The PDK used here is ASAP7 with modified .lib files: the timing, capacitance and power values were changed, while the .lef, .gds and wire RC files are unchanged. All results below are for the modified .lib, and differ from what the original PDK gives.

### src/rtl/vend_pkg.sv
// Shared constants for the vending coin scheduler: coin encoding, FSM states,
// and the default post-vend hold length.
package vend_pkg;

    localparam logic COIN_ONE = 1'b0;
    localparam logic COIN_TWO = 1'b1;

    localparam int HOLD_CYC_DEF = 2;

    typedef enum logic [1:0] {
        IDLE   = 2'd0,
        DRIVE  = 2'd1,
        SETTLE = 2'd2,
        HOLD   = 2'd3
    } state_e;

endpackage

### src/rtl/vend_coin_fifo.sv
// QDEPTH x 1-bit circular coin FIFO. Depth is a power of two, so the read and
// write pointers wrap on their own. The caller never pushes when the FIFO is
// full and never pops when it is empty.
module vend_coin_fifo #(
    parameter int QDEPTH = 4
) (
    input  logic                    clk,
    input  logic                    reset,
    input  logic                    push_i,
    input  logic                    din_i,
    input  logic                    pop_i,
    output logic                    dout_o,
    output logic [$clog2(QDEPTH):0] count_o,
    output logic                    full_o,
    output logic                    empty_o
);

    localparam int AW = $clog2(QDEPTH);
    localparam int CW = AW + 1;

    logic [QDEPTH-1:0] mem_q;
    logic [AW-1:0]     wr_ptr_q, rd_ptr_q;
    logic [CW-1:0]     count_q;

    // Storage and pointers; a simultaneous push and pop leaves occupancy unchanged
    always_ff @(posedge clk or negedge reset) begin
        if (!reset) begin
            mem_q    <= '0;
            wr_ptr_q <= '0;
            rd_ptr_q <= '0;
            count_q  <= '0;
        end else begin
            if (push_i) begin
                mem_q[wr_ptr_q] <= din_i;
                wr_ptr_q        <= wr_ptr_q + AW'(1);
            end
            if (pop_i) rd_ptr_q <= rd_ptr_q + AW'(1);
            case ({push_i, pop_i})
                2'b10:   count_q <= count_q + CW'(1);
                2'b01:   count_q <= count_q - CW'(1);
                default: count_q <= count_q;
            endcase
        end
    end

    assign dout_o  = mem_q[rd_ptr_q];
    assign count_o = count_q;
    assign full_o  = (count_q == CW'(QDEPTH));
    assign empty_o = (count_q == '0);

endmodule

### src/rtl/vend_coin_sched.sv
// Coin scheduler in front of the vending core: round-robin arbitration over
// the coin acceptors, a coin FIFO, and an FSM that emits spaced, mutually
// exclusive one_in/two_in pulses and pauses after each detected vend.
// Optional statistics counters are built when VEND_SCHED_STATS_EN is defined.
module vend_coin_sched
    import vend_pkg::*;
#(
    parameter int NUM_SLOTS = 2,
    parameter int QDEPTH    = 4,
    parameter int HOLD_CYC  = HOLD_CYC_DEF
) (
    input  logic                    clk,
    input  logic                    reset,
    input  logic [NUM_SLOTS-1:0]    coin_req,
    input  logic [NUM_SLOTS-1:0]    coin_val,
    output logic [NUM_SLOTS-1:0]    coin_ack,
    output logic                    one_in,
    output logic                    two_in,
    input  logic                    choco_out,
    input  logic                    chng_out,
    output logic                    vend_pulse,
    output logic                    chng_pulse,
    output logic [$clog2(QDEPTH):0] q_count,
    output logic                    busy
`ifdef VEND_SCHED_STATS_EN
    ,
    output logic [15:0]             vend_cnt,
    output logic [15:0]             chng_cnt,
    output logic [7:0]              drop_cnt
`endif
);

    localparam int SW = (NUM_SLOTS > 1) ? $clog2(NUM_SLOTS) : 1;

    logic [SW-1:0]        rr_q, gnt_idx;
    logic                 gnt_vld, push, pop;
    logic [NUM_SLOTS-1:0] ack_q, ack_d;
    logic                 fifo_dout, fifo_full, fifo_empty;
    state_e               state_q;
    logic [2:0]           hold_q;
    logic                 one_q, two_q, vend_q, chng_q;

    vend_coin_fifo #(.QDEPTH(QDEPTH)) u_fifo (
        .clk     (clk),
        .reset   (reset),
        .push_i  (push),
        .din_i   (coin_val[gnt_idx]),
        .pop_i   (pop),
        .dout_o  (fifo_dout),
        .count_o (q_count),
        .full_o  (fifo_full),
        .empty_o (fifo_empty)
    );

    // Round-robin search starting one past the last granted slot
    always_comb begin
        logic [SW-1:0] cand;
        cand    = '0;
        gnt_vld = 1'b0;
        gnt_idx = rr_q;
        for (int i = 1; i <= NUM_SLOTS; i++) begin
            cand = SW'((int'(rr_q) + i) % NUM_SLOTS);
            if (!gnt_vld && coin_req[cand]) begin
                gnt_vld = 1'b1;
                gnt_idx = cand;
            end
        end
    end

    // Occupancy is the registered count, so a pop in the same cycle does not make room
    assign push = gnt_vld && !fifo_full;
    assign pop  = (state_q == IDLE) && !fifo_empty;

    // One-hot acceptance for the granted slot
    always_comb begin
        ack_d = '0;
        if (push) ack_d[gnt_idx] = 1'b1;
    end

    // Ack register and round-robin pointer (pointer moves only on a grant)
    always_ff @(posedge clk or negedge reset) begin
        if (!reset) begin
            ack_q <= '0;
            rr_q  <= SW'(NUM_SLOTS - 1);
        end else begin
            ack_q <= ack_d;
            if (push) rr_q <= gnt_idx;
        end
    end

    // Feed FSM: pop -> 1-cycle pulse -> settle/sample core -> optional hold after a vend
    always_ff @(posedge clk or negedge reset) begin
        if (!reset) begin
            state_q <= IDLE;
            hold_q  <= '0;
            one_q   <= 1'b0;
            two_q   <= 1'b0;
            vend_q  <= 1'b0;
            chng_q  <= 1'b0;
        end else begin
            one_q  <= 1'b0;
            two_q  <= 1'b0;
            vend_q <= 1'b0;
            chng_q <= 1'b0;
            case (state_q)
                IDLE: if (!fifo_empty) begin
                    one_q   <= (fifo_dout == COIN_ONE);
                    two_q   <= (fifo_dout == COIN_TWO);
                    state_q <= DRIVE;
                end
                DRIVE: state_q <= SETTLE;
                SETTLE: if (choco_out) begin
                    vend_q  <= 1'b1;
                    chng_q  <= chng_out;
                    hold_q  <= '0;
                    state_q <= HOLD;
                end else begin
                    state_q <= IDLE;
                end
                HOLD: if (hold_q == 3'(HOLD_CYC - 1)) state_q <= IDLE;
                      else hold_q <= hold_q + 3'd1;
                default: state_q <= IDLE;
            endcase
        end
    end

    assign coin_ack   = ack_q;
    assign one_in     = one_q;
    assign two_in     = two_q;
    assign vend_pulse = vend_q;
    assign chng_pulse = chng_q;
    assign busy       = !fifo_empty || (state_q != IDLE);

`ifdef VEND_SCHED_STATS_EN
    logic [15:0] vend_cnt_q, chng_cnt_q;
    logic [7:0]  drop_cnt_q;

    // Saturating event counters
    always_ff @(posedge clk or negedge reset) begin
        if (!reset) begin
            vend_cnt_q <= '0;
            chng_cnt_q <= '0;
            drop_cnt_q <= '0;
        end else begin
            if (vend_q && vend_cnt_q != 16'hFFFF) vend_cnt_q <= vend_cnt_q + 16'd1;
            if (chng_q && chng_cnt_q != 16'hFFFF) chng_cnt_q <= chng_cnt_q + 16'd1;
            if ((|coin_req) && fifo_full && drop_cnt_q != 8'hFF)
                drop_cnt_q <= drop_cnt_q + 8'd1;
        end
    end

    assign vend_cnt = vend_cnt_q;
    assign chng_cnt = chng_cnt_q;
    assign drop_cnt = drop_cnt_q;
`endif

endmodule

### config.mk
export PLATFORM = asap7
export DESIGN_NAME = vend_coin_sched
export DESIGN_NICKNAME = d
export VERILOG_FILES = /design/src/rtl/vend_pkg.sv /design/src/rtl/vend_coin_fifo.sv /design/src/rtl/vend_coin_sched.sv
export SDC_FILE = /design/constraint.sdc
export NUM_CORES = 1
export LEC_CHECK = 0
export BUFFER_PORTS_ARGS = -buffer_cell BUFx2_ASAP7_75t_R
export CORE_UTILIZATION = 51
export CORNER = TC
export DETAILED_ROUTE_END_ITERATION = 12
export PLACE_DENSITY_LB_ADDON = 0.08
export SLEW_MARGIN = 20
export SYNTH_ARGS = -nofsm -noshare
export SYNTH_HDL_FRONTEND = slang
export SYNTH_SLANG_ARGS = --single-unit
export TC_NLDM_LIB_FILES = /design/modified/asap7sc7p5t_AO_RVT_TT_nldm_211120.lib /design/modified/asap7sc7p5t_INVBUF_RVT_TT_nldm_220122.lib /design/modified/asap7sc7p5t_OA_RVT_TT_nldm_211120.lib /design/modified/asap7sc7p5t_SIMPLE_RVT_TT_nldm_211120.lib /design/modified/asap7sc7p5t_SEQ_RVT_TT_nldm_220123.lib
export TNS_END_PERCENT = 1
### constraint.sdc
# times in ps, capacitances in fF
create_clock -name clk -period 183 [get_ports clk]
set_clock_uncertainty 15 [all_clocks]
set_input_delay 18.3 -clock clk [delete_from_list [all_inputs] [get_ports clk]]
set_output_delay 18.3 -clock clk [all_outputs]
set_load 0.5 [all_outputs]
### asap7_excerpts/config.mk
# Excerpt of asap7/config.mk
# The design's config.mk overrides what is set with ?=.
export DONT_USE_CELLS          = *x1p*_ASAP7* *xp*_ASAP7*
export DONT_USE_CELLS          += SDF* ICG*
export IO_PLACER_H             ?= M4
export IO_PLACER_V             ?= M5
export MIN_ROUTING_LAYER       ?= M2
export MIN_CLK_ROUTING_LAYER   ?= M4
export MAX_ROUTING_LAYER       ?= M7
### asap7_excerpts/tech.lef
# Excerpt of asap7/lef/asap7_tech_1x_201209.lef
LAYER M1
  TYPE ROUTING ;
  DIRECTION VERTICAL ;
  PITCH 0.036 ;
  WIDTH 0.018 ;
END M1
LAYER M2
  TYPE ROUTING ;
  DIRECTION HORIZONTAL ;
  WIDTH 0.018 ;
  PITCH 0.045 0.036 ;
END M2
LAYER M3
  TYPE ROUTING ;
  DIRECTION VERTICAL ;
  PITCH 0.036 ;
  WIDTH 0.018 ;
END M3
LAYER M4
  TYPE ROUTING ;
  DIRECTION HORIZONTAL ;
  PITCH 0.048 ;
  WIDTH 0.024 ;
END M4
LAYER M5
  TYPE ROUTING ;
  DIRECTION VERTICAL ;
  PITCH 0.048 ;
  WIDTH 0.024 ;
END M5
LAYER M6
  TYPE ROUTING ;
  DIRECTION HORIZONTAL ;
  PITCH 0.064 ;
  WIDTH 0.032 ;
END M6
LAYER M7
  TYPE ROUTING ;
  DIRECTION VERTICAL ;
  PITCH 0.064 ;
  WIDTH 0.032 ;
  TYPE ROUTING ;
  DIRECTION VERTICAL ;
END M7
# Excerpt of asap7/lef/asap7sc7p5t_28_R_1x_220121a.lef
SITE asap7sc7p5t
  CLASS CORE ;
  SIZE 0.054 BY 0.270 ;
END asap7sc7p5t
### asap7_excerpts/setRC.tcl
# Excerpt of asap7/setRC.tcl
# Resistance in kohm and capacitance in fF, per um of wire. Final timing uses extracted values instead.
set_layer_rc -layer M2 -resistance 4.62311E-02 -capacitance 1.84542E-01
set_layer_rc -layer M3 -resistance 3.63251E-02 -capacitance 1.53955E-01
set_layer_rc -layer M4 -resistance 2.03083E-02 -capacitance 1.89434E-01
set_layer_rc -layer M5 -resistance 1.93005E-02 -capacitance 1.71593E-01
set_layer_rc -layer M6 -resistance 1.18619E-02 -capacitance 1.76146E-01
set_layer_rc -layer M7 -resistance 1.25311E-02 -capacitance 1.47030E-01
set_wire_rc -signal -resistance 3.23151E-02 -capacitance 1.73323E-01
set_wire_rc -clock -resistance 5.13971E-02 -capacitance 1.44549E-01
### asap7_excerpts/modified/cells.lib
/* modified .lib: these are not the original PDK's values */
/* Excerpt of the modified library that the flow read. Cells: for some kinds of gate, the type with
   the most instances after synthesis of the first run. Some cells of the worst setup path after
   synthesis of the first run are included. Some of that path's arcs have their delay table, with
   only the index points near the path's slews and loads. Of an arc's conditions, only those that
   set its delay on the path are kept. The other tables are samples, cut to their first index
   points. Units and nominal conditions, the same in each file, are given once. Everything else is
   left out. */
/* /design/modified/asap7sc7p5t_AO_RVT_TT_nldm_211120.lib (modified) */
library (asap7sc7p5t_AO_RVT_TT_nldm_211120) {
  delay_model : table_lookup;
  capacitive_load_unit (1,ff);
  leakage_power_unit : "1pW";
  time_unit : "1ps";
  voltage_unit : "1V";
  input_threshold_pct_fall : 50;
  input_threshold_pct_rise : 50;
  nom_voltage : 0.7;
  output_threshold_pct_fall : 50;
  output_threshold_pct_rise : 50;
  slew_lower_threshold_pct_fall : 10;
  slew_lower_threshold_pct_rise : 10;
  slew_upper_threshold_pct_fall : 90;
  slew_upper_threshold_pct_rise : 90;
  lu_table_template (delay_template_7x7_x1) {
    variable_1 : input_net_transition;
    variable_2 : total_output_net_capacitance;
  }
  cell (AO21x1_ASAP7_75t_R) {
    area : 0.08748;
    leakage_power () {
      value : 148.026;
    }
    pin (Y) {
      direction : output;
      function : "(A1 * A2) + (B)";
      timing () {
        related_pin : "A1";
        timing_sense : positive_unate;
        timing_type : combinational;
        cell_rise (delay_template_7x7_x1) {
          index_1 ("5, 10, 20");
          index_2 ("0.72, 1.44, 2.88");
          values ( \
            "9.92881, 11.8776, 15.4187", \
            "10.5886, 12.5364, 16.0743", \
            "11.8004, 13.7503, 17.2954" \
          );
        }
      }
    }
    pin (A1) {
      direction : input;
      capacitance : 0.539344;
    }
    pin (A2) {
      direction : input;
      capacitance : 0.552919;
    }
    pin (B) {
      direction : input;
      capacitance : 0.553615;
    }
  }
}
/* /design/modified/asap7sc7p5t_INVBUF_RVT_TT_nldm_220122.lib (modified) */
library (asap7sc7p5t_INVBUF_RVT_TT_nldm_211120) {
  lu_table_template (delay_template_7x7_x1) {
    variable_1 : input_net_transition;
    variable_2 : total_output_net_capacitance;
  }
  cell (BUFx2_ASAP7_75t_R) {
    area : 0.0729;
    leakage_power () {
      value : 190.996;
    }
    pin (Y) {
      direction : output;
      function : "A";
      timing () {
        related_pin : "A";
        timing_sense : positive_unate;
        timing_type : combinational;
        cell_rise (delay_template_7x7_x1) {
          index_1 ("5, 10, 20");
          index_2 ("1.44, 2.88, 5.76");
          values ( \
            "10.4549, 12.5018, 16.1903", \
            "11.5523, 13.5562, 17.3123", \
            "13.5467, 15.5641, 19.2364" \
          );
        }
      }
    }
    pin (A) {
      direction : input;
      capacitance : 0.641135;
    }
  }
  cell (INVx1_ASAP7_75t_R) {
    area : 0.04374;
    leakage_power () {
      value : 80.8309;
    }
    pin (Y) {
      direction : output;
      function : "!A";
      timing () {
        related_pin : "A";
        timing_sense : negative_unate;
        timing_type : combinational;
        cell_rise (delay_template_7x7_x1) {
          index_1 ("5, 10");
          index_2 ("0.72, 1.44");
          values ( \
            "6.42365, 9.15236", \
            "8.0904, 10.8028" \
          );
        }
      }
    }
    pin (A) {
      direction : input;
      capacitance : 0.595131;
    }
  }
}
/* /design/modified/asap7sc7p5t_OA_RVT_TT_nldm_211120.lib (modified) */
library (asap7sc7p5t_OA_RVT_TT_nldm_211120) {
  lu_table_template (delay_template_7x7_x1) {
    variable_1 : input_net_transition;
    variable_2 : total_output_net_capacitance;
  }
  power_lut_template (power_template_7x7_x1) {
    variable_1 : input_transition_time;
    variable_2 : total_output_net_capacitance;
  }
  cell (OA21x2_ASAP7_75t_R) {
    area : 0.10206;
    pin (Y) {
      direction : output;
      function : "(A1 * B) + (A2 * B)";
      timing () {
        related_pin : "A2";
        timing_sense : positive_unate;
        timing_type : combinational;
        cell_rise (delay_template_7x7_x1) {
          index_1 ("5, 10");
          index_2 ("1.44, 2.88");
          values ( \
            "15.9812, 18.8458", \
            "17.1279, 19.9935" \
          );
        }
      }
    }
    pin (A1) {
      direction : input;
      capacitance : 0.54359;
    }
    pin (A2) {
      direction : input;
      capacitance : 0.573193;
    }
    pin (B) {
      direction : input;
      capacitance : 0.561201;
    }
  }
  cell (OAI21x1_ASAP7_75t_R) {
    area : 0.11664;
    leakage_power () {
      value : 292.778;
    }
    pin (Y) {
      direction : output;
      function : "(!A1 * !A2) + (!B)";
      internal_power () {
        related_pin : "B";
        when : "(!A1 * A2)";
        rise_power (power_template_7x7_x1) {
          index_1 ("5, 10, 20");
          index_2 ("0.72, 1.44");
          values ( \
            "0.244812, 0.247441", \
            "0.237681, 0.242443", \
            "0.234582, 0.235974" \
          );
        }
      }
    }
    pin (A1) {
      direction : input;
      capacitance : 1.09015;
    }
    pin (A2) {
      direction : input;
      capacitance : 0.933447;
    }
    pin (B) {
      direction : input;
      capacitance : 1.22568;
    }
  }
}
/* /design/modified/asap7sc7p5t_SIMPLE_RVT_TT_nldm_211120.lib (modified) */
library (asap7sc7p5t_SIMPLE_RVT_TT_nldm_211120) {
  lu_table_template (delay_template_7x7_x1) {
    variable_1 : input_net_transition;
    variable_2 : total_output_net_capacitance;
  }
  power_lut_template (power_template_7x7_x1) {
    variable_1 : input_transition_time;
    variable_2 : total_output_net_capacitance;
  }
  cell (AND2x2_ASAP7_75t_R) {
    area : 0.08748;
    leakage_power () {
      value : 245.649;
    }
    pin (Y) {
      direction : output;
      function : "(A * B)";
    }
    pin (A) {
      direction : input;
      capacitance : 0.565491;
    }
    pin (B) {
      direction : input;
      capacitance : 0.615797;
    }
  }
  cell (AND3x2_ASAP7_75t_R) {
    area : 0.10206;
    pin (Y) {
      direction : output;
      function : "(A * B * C)";
      timing () {
        related_pin : "A";
        timing_sense : positive_unate;
        timing_type : combinational;
        cell_rise (delay_template_7x7_x1) {
          index_1 ("10, 20, 40");
          index_2 ("1.44, 2.88");
          values ( \
            "23.707, 27.3526", \
            "26.0996, 29.6358", \
            "30.8844, 34.4268" \
          );
        }
      }
    }
    pin (A) {
      direction : input;
      capacitance : 0.690836;
    }
    pin (B) {
      direction : input;
      capacitance : 0.644442;
    }
    pin (C) {
      direction : input;
      capacitance : 0.683413;
    }
  }
  cell (NAND2x1_ASAP7_75t_R) {
    area : 0.08748;
    leakage_power () {
      value : 179.734;
    }
    pin (Y) {
      direction : output;
      function : "(!A) + (!B)";
      timing () {
        related_pin : "A";
        timing_sense : negative_unate;
        timing_type : combinational;
        cell_rise (delay_template_7x7_x1) {
          index_1 ("5, 10, 20");
          index_2 ("0.72, 1.44, 2.88");
          values ( \
            "8.71676, 11.2067, 16.0632", \
            "10.1577, 12.7294, 17.5696", \
            "13.2306, 15.7538, 20.654" \
          );
        }
      }
      internal_power () {
        related_pin : "B";
        rise_power (power_template_7x7_x1) {
          index_1 ("5, 10, 20");
          index_2 ("0.72, 1.44, 2.88");
          values ( \
            "0.127971, 0.133061, 0.137184", \
            "0.122936, 0.126925, 0.131538", \
            "0.117956, 0.120991, 0.125587" \
          );
        }
      }
    }
    pin (A) {
      direction : input;
      capacitance : 0.792146;
    }
    pin (B) {
      direction : input;
      capacitance : 0.792265;
    }
  }
  cell (NOR2x1_ASAP7_75t_R) {
    area : 0.08748;
    leakage_power () {
      value : 118.17;
    }
    pin (Y) {
      direction : output;
      function : "(!A * !B)";
      timing () {
        related_pin : "A";
        timing_sense : negative_unate;
        timing_type : combinational;
        cell_rise (delay_template_7x7_x1) {
          index_1 ("5, 10, 20");
          index_2 ("0.72, 1.44, 2.88");
          values ( \
            "7.88173, 10.2644, 14.9582", \
            "9.15863, 11.5601, 16.2783", \
            "11.186, 13.8582, 18.6017" \
          );
        }
      }
    }
    pin (A) {
      direction : input;
      capacitance : 1.01137;
    }
    pin (B) {
      direction : input;
      capacitance : 1.02735;
    }
  }
  cell (OR2x2_ASAP7_75t_R) {
    area : 0.08748;
    leakage_power () {
      value : 295.866;
    }
    pin (Y) {
      direction : output;
      function : "(A) + (B)";
    }
    pin (A) {
      direction : input;
      capacitance : 0.415508;
    }
    pin (B) {
      direction : input;
      capacitance : 0.427026;
    }
  }
  cell (OR2x6_ASAP7_75t_R) {
    area : 0.17496;
    pin (Y) {
      direction : output;
      function : "(A) + (B)";
      timing () {
        related_pin : "B";
        timing_sense : positive_unate;
        timing_type : combinational;
        cell_rise (delay_template_7x7_x1) {
          index_1 ("5, 10, 20, 40");
          index_2 ("2.88, 5.76");
          values ( \
            "14.2244, 16.1261", \
            "15.359, 17.2707", \
            "17.9192, 19.8183", \
            "22.4486, 24.4263" \
          );
        }
      }
    }
    pin (A) {
      direction : input;
      capacitance : 0.833743;
    }
    pin (B) {
      direction : input;
      capacitance : 0.822394;
    }
  }
  cell (TIEHIx1_ASAP7_75t_R) {
    area : 0.04374;
    leakage_power () {
      value : 2.2973;
    }
    pin (H) {
      direction : output;
      function : "1";
    }
  }
  cell (XNOR2x1_ASAP7_75t_R) {
    area : 0.17496;
    pin (Y) {
      direction : output;
      function : "(A * B) + (!A * !B)";
      timing () {
        related_pin : "B";
        timing_sense : positive_unate;
        timing_type : combinational;
        when : "A";
        cell_rise (delay_template_7x7_x1) {
          index_1 ("5, 10");
          index_2 ("0.72, 1.44");
          values ( \
            "16.8482, 18.6576", \
            "17.8446, 19.6524" \
          );
        }
      }
    }
    pin (A) {
      direction : input;
      capacitance : 1.32202;
    }
    pin (B) {
      direction : input;
      capacitance : 1.31922;
    }
  }
  cell (XNOR2x2_ASAP7_75t_R) {
    area : 0.16038;
    leakage_power () {
      value : 371.363;
    }
    pin (Y) {
      direction : output;
      function : "(A * B) + (!A * !B)";
    }
    pin (A) {
      direction : input;
      capacitance : 0.84621;
    }
    pin (B) {
      direction : input;
      capacitance : 0.818103;
    }
  }
}
/* /design/modified/asap7sc7p5t_SEQ_RVT_TT_nldm_220123.lib (modified) */
library (asap7sc7p5t_SEQ_RVT_TT_nldm_220123) {
  lu_table_template (delay_template_7x7) {
    variable_1 : input_net_transition;
    variable_2 : total_output_net_capacitance;
  }
  power_lut_template (passive_power_template_7x1) {
    variable_1 : input_transition_time;
  }
  cell (DFFASRHQNx1_ASAP7_75t_R) {
    area : 0.37908;
    leakage_power () {
      value : 600.194;
    }
    pin (QN) {
      direction : output;
      function : "IQN";
      timing () {
        related_pin : "CLK";
        timing_sense : non_unate;
        timing_type : rising_edge;
        cell_rise (delay_template_7x7) {
          index_1 ("5, 10");
          index_2 ("2.88, 5.76, 11.52");
          values ( \
            "42.251, 51.4207, 67.2015", \
            "43.3748, 52.545, 68.3261" \
          );
        }
      }
    }
    pin (CLK) {
      direction : input;
      capacitance : 0.564737;
      internal_power () {
        when : "(!D * !RESETN * !SETN * !QN)";
        rise_power (passive_power_template_7x1) {
          index_1 ("5, 10");
          values ( \
            "0.237642, 0.235056" \
          );
        }
      }
    }
    pin (D) {
      direction : input;
      capacitance : 0.685248;
    }
    pin (RESETN) {
      direction : input;
      capacitance : 0.902544;
    }
    pin (SETN) {
      direction : input;
      capacitance : 1.31693;
    }
    ff (IQN,IQNN) {
      clear : "!SETN";
      clocked_on : "CLK";
      next_state : "!D";
      preset : "!RESETN";
    }
  }
}
Results with the modified .lib:
* The excerpt's cells in the synthesized netlist of the first run
** Instances and area
- DFFASRHQNx1 :: count 23, area 8.719 µm²
- INVx1 :: count 17, area 0.744 µm²
- NAND2x1 :: count 13, area 1.137 µm²
- OAI21x1 :: count 9, area 1.050 µm²
- AO21x1 :: count 9, area 0.787 µm²
- OA21x2 :: count 5, area 0.510 µm²
- AND2x2 :: count 4, area 0.350 µm²
- OR2x2 :: count 4, area 0.350 µm²
- NOR2x1 :: count 3, area 0.262 µm²
- XNOR2x2 :: count 2, area 0.321 µm²
- OR2x6 :: count 1, area 0.175 µm²
- XNOR2x1 :: count 1, area 0.175 µm²
- AND3x2 :: count 1, area 0.102 µm²
- BUFx2 :: count 1, area 0.073 µm²
- TIEHIx1 :: count 1, area 0.044 µm²
- other types (13) :: count 22, area 2.449 µm²
- all cells :: count 116, area 17.248 µm²

* Cell delays on the worst setup path before layout of the first run
No wires, ideal clock.
** Start of the path
- Path type :: register to register
- Clock arrival at the launching flip-flop :: 0.0 ps
** Arc by arc
- DFFASRHQNx1 :: timing arc CLK->QN, transitions rise->rise, input transition 0.0 ps, load 5.28 fF, arc delay 48.8 ps
- AND3x2 :: timing arc A->Y, transitions rise->rise, input transition 38.5 ps, load 2.04 fF, arc delay 32.0 ps
- OR2x6 :: timing arc B->Y, transitions rise->rise, input transition 14.8 ps, load 3.18 fF, arc delay 16.8 ps
- OA21x2 :: timing arc A2->Y, transitions rise->rise, input transition 7.8 ps, load 1.31 fF, arc delay 16.4 ps
- XNOR2x1 :: timing arc B->Y, transitions rise->rise, input transition 9.1 ps, load 0.69 fF, arc delay 17.6 ps
** End of the path
- Arrival time :: 131.5 ps
- Data required time :: 153.1 ps
- Slack :: 21.6 ps

Results with the modified .lib:
==> metrics.md, run 1 <==
| Metric | Value |
|---|---|
| Worst EP arrival | `around 130 ps` |
| Compound-cell area share of the yosys netlist | `between 10% and 20%` |
| Final Core Density | `around 67%` |
| Grt ovf | `0` |
| WL/cell | `about 1.4 um` |
| Sum of routed wire segments on M2 | `approximately 110 um` |
| Footprint of the multi-input gates | `between 7 and 8 um2` |
| Flops & latches, synth | `23` |
| RR Endpoint | `u_fifo.mem_q[1]$_DFFE_PN0P_` |
| IO Count | `18` |
| Share of layout cells above drive strength 1 | `approximately 35%` |
| DR WL M3 | `146 um` |
| Worst-path clk slew | `26 ps` |
| Leak pwr | `about 24 nW` |
| Area share of the largest cell type after synthesis | `about half` |
| Synth area leaders | `DFFASRHQNx1 (51%), NAND2x1 (6.6%), OAI21x1 (6.1%)` |
| Post-CTS sizing | `0` |
| Adder-Cell Fraction of Synth Area | `0%` |
| CTS tree | `built` |
| R2R depth | `4` |
| Worst slew margin | `about four fifths` |
| Die ar. | `61.07 um2` |
| Req. time, crit path | `150 ps` |
| Asr flop ratio synth | `100.0%` |
| Vias in the first global route | `1167` |
| Worst hold start | `coin_req[1]` |
| Core area | `32.76 um2` |
| Sum Neg Setup Slack | `0 ps` |
| R2r setup slk | `approximately 16 ps` |
| Cell variety after synth | `28` |
| Final antenna-violating net count | `0` |
| Detail Placement HPWL | `~220 um` |
| Setup Buffers After CTS | `0` |
| DRC | `0` |
| Die X | `roughly 7.8 um` |
| Post-synthesis simple-gate area fraction | `20.29%` |
| Post-place setup slack | `between 15 and 20 ps` |
| Skew-Pair Late Insertion Delay | `30 ps` |
| IO buf count | `17` |
| Rows | `21` |
| Worst setup EP type | `output port` |
| WS Path Type | `reg -> out` |
| Period utilisation layout | `about nine tenths` |
| # hold bufs at CTS | `12` |
| Power Dens Cells | `roughly 29000 nW/um2` |
| Most used DFF post-synth | `DFFASRHQNx1` |
| CP cell instances | `AND2x2 -> NAND2x1 -> BUFx2` |
| Hold_ws | `1.497 ps` |
| Worst Tran Pin Value | `between 60 and 70 ps` |
| Clk Tree Root Cell | `BUFx2` |
| Wire length of the first global-routing pass | `501 um` |
| Tot GR Track Use | `around 6.6%` |
| Clock sink total | `23` |
| Max stage delay cell, worst path | `DFFASRHQNx1` |
| Total CTS buffers | `3` |
| Worst hold endpoint | `coin_ack[0]$_DFF_PN0_` |
| Final net count | `180` |
| Number of synthesis warnings | `1` |
| M4 Wirelength | `around 26 um` |
| P&R area growth vs syn | `26.54%` |
| Via count | `~1200` |
| Syn Inst Count | `between 100 and 150` |
| RSZ-0062 raised after global routing | `no` |
| Final setup violation count | `0` |
| Die Span Y | `7.815 um` |
| Synthesized area per cell | `~0.15 um2` |
| Starting density of the core | `a little over half` |
| Avg Vias per Cell | `5.455` |
| Post-Syn Area | `around 17 um2` |
| Sequential fraction of the synthesis area | `50.55%` |
| Largest family of logic cells by synthesized area | `simple AND/OR/NAND/NOR gates` |
| Crit path max fanout | `6` |
| Clk buf depth | `2` |
| Cell accounting for the most synthesized area | `DFFASRHQNx1` |
| Post-layout min period | `roughly 170 ps` |
| Top-count cell post-synth | `DFFASRHQNx1` |
| Fin. max-slew vios | `0` |
| Class of the worst hold path | `in -> reg` |
| Register area | `8.719 um2` |
| Max-cap violation count | `0` |
| Fill cells | `173` |
| Maximum vdd drop | `roughly 15 mV` |
| Startpoint Class | `flop` |
| Hold Crit Depth | `5` |
| Gp weighted congestion | `about 0.52` |
| Largest net degree at the start of global routing | `23` |
| F_max | `between 5000 and 6000 MHz` |
| Drt first-iter violations | `17` |
| Status | `completed` |
| Worst path max stage delay | `55 ps` |
| RR Startpoint | `u_fifo.count_o[0]$_DFFE_PN0P_` |
| H-tree Lvls | `1` |
| Diode count | `0` |
| Hold Vio Cnt, Final | `0` |
| TritonRoute pass-1 iters | `2` |
| WL final | `about 290 um` |
| Post-synthesis xor/xnor area fraction | `approximately 3.8%` |
| Final worst slack | `between 15 and 20 ps` |
| Most frequent cells after synthesis | `DFFASRHQNx1 (23), INVx1 (17), NAND2x1 (13), AO21x1 (9), OAI21x1 (9)` |
-- worst max-delay path by stage --
stage                                        startpoint                       endpoint  slack (ps)  cells after the start
final                            state_q[0]$_DFFE_PN0P_                           busy          15                      3
after detailed placement  u_fifo.count_o[0]$_DFFE_PN0P_    u_fifo.mem_q[1]$_DFFE_PN0P_          19                      4
after floorplan           u_fifo.count_o[2]$_DFFE_PN0P_  u_fifo.count_o[0]$_DFFE_PN0P_          22                      4
after global placement    u_fifo.count_o[0]$_DFFE_PN0P_    u_fifo.mem_q[2]$_DFFE_PN0P_          21                      4
after global routing             state_q[0]$_DFFE_PN0P_                           busy          11                      3
after CTS                        state_q[0]$_DFFE_PN0P_                           busy          15                      3
-- registers in the layout (all words and copies together), names as in the netlist --
name and cells:
chng_pulse 1, coin_ack 2, hold_q 3, one_in 1, rr_q 1, state_q 2
two_in 1, u_fifo.count_o 3, u_fifo.mem_q 4, u_fifo.rd_ptr_q 2, u_fifo.wr_ptr_q 2, vend_pulse 1
-- layer usage --
metal | up-vias | global-route usage (%) | share of wire, %
M1 | 463 | - | -
M2 | 634 | 14.39 | 38
M3 | 56 | 13.76 | 50
M4 | 9 | 2.083 | 8.9
M5 | 0 | 2.089 | 2.7
M6 | 0 | 0 | 0
M7 | - | 0 | 0
-- through the flow --
step | area, um2 | std cells | power [mW]
6_report | 21.83 | 213 | 0.6240
5_1_grt | 21.83 | 213 | 0.6542
4_1_cts | 21.83 | 213 | 0.6275
3_5_place_dp | 20.69 | 197 | 0.5653
3_3_place_gp | 20.69 | 197 | 0.5586
2_1_floorplan | 18.21 | 138 | 0.5074
-- layout by cell type, fill, tap and decap left out, types with 4 or more instances in the layout --
master        n
AO21x1        9
OA211x2       4
OA21x2        5
NAND2x1      13
OR2x2         4
DFFASRHQNx1  23
TIEHIx1      23
OAI21x1       9
AND2x2        4
OR3x1         4
BUFx2        32
INVx1        18
-- final cells by class --
class | instances | share of cell area, %
multi-input combinational | 72 | 34.60
sequential | 23 | 39.95
timing repair buffer | 30 | 10.09
clock buffer | 3 | 1.002
tie | 23 | 4.609
inverter | 19 | 3.941
tap | 42 | 5.611
clock inverter | 1 | 0.2004
-- worst max-delay path: cells and delay by family, from the launching register on --
family | cells | cell delay, ps
simple gates | 2 | 38
buf+inv | 1 | 11
flops | 1 | 55
-- cells by family after synthesis --
family / count (synthesis)
flip-flops: 23
buffers and inverters: 20
AO/OA/AOI/OAI: 31
XOR/XNOR: 4
other: 1
AND/OR/NAND/NOR: 37
-- where the power goes --
part / internal, mW / total, mW / switching [mW]
Clock: 0.00918 / 0.0583 / 0.0491
Sequential: 0.203 / 0.270 / 0.0666
Combinational: 0.121 / 0.296 / 0.176
Total: 0.333 / 0.624 / 0.291
Power figures use the tool's default switching activity.
==> run 2, diff against run 1 <==
- CORE_UTILIZATION: 51 -> 30
Results with the modified .lib:
==> metrics.md, run 2 (synthesis results as in run 1) <==
| Metric | Value |
|---|---|
| Power Dens Cells | `28060 nW/um2` |
| Register area | `about 8.7 um2` |
| Placed Area | `about 21 um2` |
| M4 Wirelength | `26 um` |
| # hold bufs at CTS | `13` |
| Clk Tree Root Cell | `BUFx2` |
| Worst setup EP type | `output port` |
| RSZ-0062 raised after global routing | `no` |
| Final net count | `between 150 and 200` |
| Total CTS buffers | `3` |
| Commonest non-fill, non-tap cells in the layout | `BUFx2 (34), DFFASRHQNx1 (23), TIEHIx1 (23)` |
| Drt first-iter violations | `8` |
| Post-CTS sizing | `0` |
| IO Count | `18` |
| Gp weighted congestion | `around 0.5` |
| Footprint of the multi-input gates | `around 7.6 um2` |
| Clk buf depth | `2` |
| Wire length of the first global-routing pass | `507 um` |
| Die Span Y | `9.582 um` |
| Fin. max-slew vios | `0` |
| IO buf count | `17` |
| WS Path Type | `reg -> out` |
| Setup Buffers After CTS | `0` |
| TritonRoute pass-1 iters | `2` |
| P&R area growth vs syn | `29.93%` |
| Crit. Startpoint | `state_q[0]$_DFFE_PN0P_` |
| Maximum vdd drop | `slightly below 4 mV` |
| Hold Vio Cnt, Final | `0` |
| Worst Tran Pin Value | `slightly above 80 ps` |
| Avg Vias per Cell | `between 5 and 6` |
| DR WL M3 | `around 140 um` |
| Fill cells | `280` |
| Starting density of the core | `between 30% and 40%` |
| Final setup violation count | `0` |
| Via count | `1215` |
| Crit path max fanout | `6` |
| Hold_ws | `between 3 and 4 ps` |
| Core area | `between 50 and 60 um2` |
| Req. time, crit path | `approximately 150 ps` |
| DRC | `0` |
| Die X | `between 9 and 10 um` |
| Class of the worst hold path | `in -> reg` |
| Sum of routed wire segments on M2 | `between 100 and 150 um` |
| CTS tree | `built` |
| Final instance area | `roughly 22 um2` |
| Leak pwr | `between 20 and 25 nW` |
| WL/cell | `around 1.4 um` |
| H-tree Lvls | `1` |
| Period utilisation layout | `a little over 90%` |
| Max-cap violation count | `0` |
| Share of layout cells above drive strength 1 | `between 30 and 40%` |
| Clock sink total | `23` |
| Vias in the first global route | `1074` |
| Die ar. | `between 90 and 100 um2` |
| Status | `completed` |
| Dpl cells | `210` |
| Grt ovf | `0` |
| Startpoint Class | `flop` |
| Detail Placement HPWL | `around 230 um` |
| Post-layout min period | `around 170 ps` |
| Worst slew margin | `~74%` |
| Skew-Pair Late Insertion Delay | `between 30 and 40 ps` |
| RR Startpoint | `u_fifo.count_o[1]$_DFFE_PN0P_` |
| Max reg flops | `4` |
| Tot GR Track Use | `~4.5%` |
| Worst EP arrival | `roughly 130 ps` |
| Final antenna-violating net count | `0` |
| Largest net degree at the start of global routing | `23` |
| F_max | `around 6000 MHz` |
| Rows | `27` |
| Worst-path clk slew | `about 28 ps` |
| Most flops, register | `u_fifo.mem_q` |
| Finished Layout Cells | `228` |
| R2r setup slk | `roughly 21 ps` |
| Diode count | `0` |
| Final Core Density | `around 40%` |
| Worst hold start | `coin_val[1]` |
| Sum Neg Setup Slack | `0 ps` |
| Most common cell after layout, fill and taps aside | `BUFx2` |
| WL final | `slightly above 300 um` |
==> run 2: cell types whose count changed in the layout (fill, tap and decap cells not counted) <==
cell and delta:
BUFx2 +2, BUFx3 +1
==> run 2: final timing paths <==
check	endpoint	cells past startpoint
max	busy	3
min reg2reg	rr_q$_DFFE_PN1P_	1
max reg2reg	u_fifo.mem_q[1]$_DFFE_PN0P_	4
min in group asynchronous	rr_q$_DFFE_PN1P_	6
min	u_fifo.mem_q[1]$_DFFE_PN0P_	3
max in group asynchronous	coin_ack[1]$_DFF_PN0_	6
==> run 2: worst max-delay path: stages, from the launching register on <==
cell,delay (ps)
DFFASRHQNx1,55
AND2x2,28
NAND2x1,11
BUFx2,11
==> run 2: area by class of cell <==
cell class | instances | area share, %
Clock buffer | 3 | 0.9759
Clock inverter | 1 | 0.1952
Inverter | 19 | 3.839
Multi-Input combinational cell | 72 | 33.70
Sequential cell | 23 | 38.91
Tap cell | 54 | 7.027
Tie cell | 23 | 4.489
Timing Repair Buffer | 33 | 10.87
==> run 2: layer usage <==
layer	part of all wire, %	global-route usage (%)	up-vias
M7	0	0	-
M6	0	0	0
M5	2.9	1.715	0
M4	8.4	1.597	9
M3	45	8.003	50
M2	44	10.87	686
M1	-	-	470
==> run 2: stage by stage <==
step / setup slack (ps) / power (mW)
finish: 15.20 / 0.6289
global route: 9.497 / 0.6616
CTS: 13.14 / 0.6356
detailed placement: 23.02 / 0.5696
global placement: 23.62 / 0.5687
floorplan: 21.58 / 0.5074
==> run 2: report_power, final <==
group,leakage (nW),switching [mW],total [mW],internal [mW]
clock,0.327,0.0511,0.0603,0.00919
sequential,8.15,0.0649,0.268,0.203
combinational,15.6,0.177,0.301,0.124
==> run 3, diff against run 2 <==
- HOLD_SLACK_MARGIN: default -> 5.0
Results with the modified .lib:
==> metrics.md, run 3 (synthesis results as in run 1) <==
| Metric | Value |
|---|---|
| Worst EP arrival | `around 130 ps` |
| Grt ovf | `0` |
| Most flops, register | `u_fifo.mem_q` |
| Max stage delay cell, worst path | `DFFASRHQNx1` |
| IO buf count | `17` |
| Clock sink total | `23` |
| Share of layout cells above drive strength 1 | `between 30 and 40%` |
| CTS tree | `built` |
| M4 Wirelength | `~27 um` |
| Maximum vdd drop | `3.822 mV` |
| Leak pwr | `approximately 24 nW` |
| Status | `completed` |
| M2 Use GR | `10.37%` |
| Worst hold endpoint | `vend_pulse$_DFF_PN0_` |
| DRC | `0` |
| WL final | `slightly above 300 um` |
| Die ar. | `slightly above 90 um2` |
| Max reg flops | `4` |
| Tot GR Track Use | `under 10%` |
| Vias in the first global route | `1072` |
| Die X | `around 9.6 um` |
| Total CTS buffers | `3` |
| Finished Layout Cells | `about 230` |
| Max-cap violation count | `0` |
| Power Dens Cells | `28090 nW/um2` |
| R2r setup slk | `between 20 and 25 ps` |
| Dpl cells | `210` |
| Worst-path clk slew | `26 ps` |
| H-tree Lvls | `1` |
| Most common cell after layout, fill and taps aside | `BUFx2` |
| Req. time, crit path | `150 ps` |
| Wire length of the first global-routing pass | `roughly 500 um` |
| Rows | `27` |
| Diode count | `0` |
| Final antenna-violating net count | `0` |
| Class of the worst hold path | `in -> reg` |
| Sum Neg Setup Slack | `0 ps` |
| CP cell instances | `AND2x2 -> NAND2x1 -> BUFx2` |
| Avg Vias per Cell | `between 5 and 6` |
| Gp weighted congestion | `~0.5` |
| Hold_ws | `between 7 and 8 ps` |
| Footprint of the multi-input gates | `between 7 and 8 um2` |
| Final Core Density | `approximately two fifths` |
| RSZ-0062 raised after global routing | `no` |
| Worst setup EP type | `output port` |
| RR Endpoint | `u_fifo.mem_q[1]$_DFFE_PN0P_` |
| Hold Crit Depth | `4` |
| Gr busiest metal | `M2` |
| Worst Tran Pin Value | `a little over 80 ps` |
| Worst hold start | `choco_out` |
| Clk buf depth | `2` |
| Total design power | `~630 uW` |
| Period utilisation layout | `roughly 92%` |
| Post-CTS sizing | `0` |
| Post-layout min period | `168.0 ps` |
| Starting density of the core | `around a third` |
| M4 Use GR | `~1.6%` |
| P&R area growth vs syn | `29.93%` |
| Drt first-iter violations | `7` |
| Worst path max stage delay | `around 55 ps` |
| Register area | `roughly 8.7 um2` |
| IO Count | `18` |
| WL/cell | `roughly 1.3 um` |
| Hold Vio Cnt, Final | `0` |
| Via count | `roughly 1200` |
| TritonRoute pass-1 iters | `2` |
| Grt M3 use | `approximately 8%` |
| Startpoint Class | `flop` |
| WS Path Type | `reg -> out` |
| Crit path max fanout | `6` |
| F_max | `approximately 6000 MHz` |
| Detail Placement HPWL | `~230 um` |
| Core area | `between 50 and 60 um2` |
| R2R depth | `4` |
| Clk Tree Root Cell | `BUFx2` |
| DR WL M3 | `about 140 um` |
| Commonest non-fill, non-tap cells in the layout | `BUFx2 (34), DFFASRHQNx1 (23), TIEHIx1 (23)` |
| Final net count | `around 180` |
| Sum of routed wire segments on M2 | `approximately 130 um` |
| RR Startpoint | `u_fifo.count_o[1]$_DFFE_PN0P_` |
| Fin. max-slew vios | `0` |
| Final setup violation count | `0` |
| Die Span Y | `between 9 and 10 um` |
| Largest net degree at the start of global routing | `24` |
| Skew-Pair Late Insertion Delay | `31 ps` |
| Fill cells | `283` |
| Worst slew margin | `between 70% and 80%` |
## run 3: repair_timing
| item | in CTS | in global routing |
|---|---|---|
| hold buffers | 14 | 0 |
| setup buffers | 0 | 0 |
| hold endpoints to repair | 36 | 0 |
## run 3: power by group
| part | switching [mW] | total (mW) | internal (mW) |
|---|---|---|---|
| sequential | 0.0652 | 0.268 | 0.203 |
| combinational | 0.177 | 0.301 | 0.124 |
| clock | 0.0508 | 0.0600 | 0.00919 |
## run 3: stage by stage
stage	instance area [um2]	setup slack, ps
floorplan	18.21	21.58
global placement	21.13	23.62
detailed placement	21.13	23.02
CTS	22.41	13.14
global route	22.41	9.497
finish	22.41	14.99
## run 3: area by class of cell
cell class | count | area share, %
repair buffers | 33 | 10.87
multi-input cells | 72 | 33.70
well taps | 54 | 7.027
tie cells | 23 | 4.489
clock buffers | 3 | 0.9759
flip-flops and latches | 23 | 38.91
inverters | 19 | 3.839
clock inverters | 1 | 0.1952
## run 3: routing by layer
metal | up-vias | share of wire, %
M1 | 470 | -
M2 | 686 | 43
M3 | 51 | 44
M4 | 9 | 8.9
M5 | 0 | 3.0
M6 | 0 | 0
M7 | - | 0
## run 3: how the worst max path moves through the flow
stage,from,end
detailed placement,state_q[0]$_DFFE_PN0P_,u_fifo.count_o[2]$_DFFE_PN0P_
CTS,state_q[0]$_DFFE_PN0P_,busy
floorplan,u_fifo.count_o[2]$_DFFE_PN0P_,u_fifo.count_o[0]$_DFFE_PN0P_
global placement,state_q[0]$_DFFE_PN0P_,u_fifo.count_o[2]$_DFFE_PN0P_
global route,state_q[0]$_DFFE_PN0P_,busy
finish,state_q[0]$_DFFE_PN0P_,busy
## run 3: worst max-delay path: cells and delay by family, from the launching register on
family	cells	cell delay [ps]
flip-flops	1	55
AND/OR/NAND/NOR	2	39
buffers and inverters	1	11
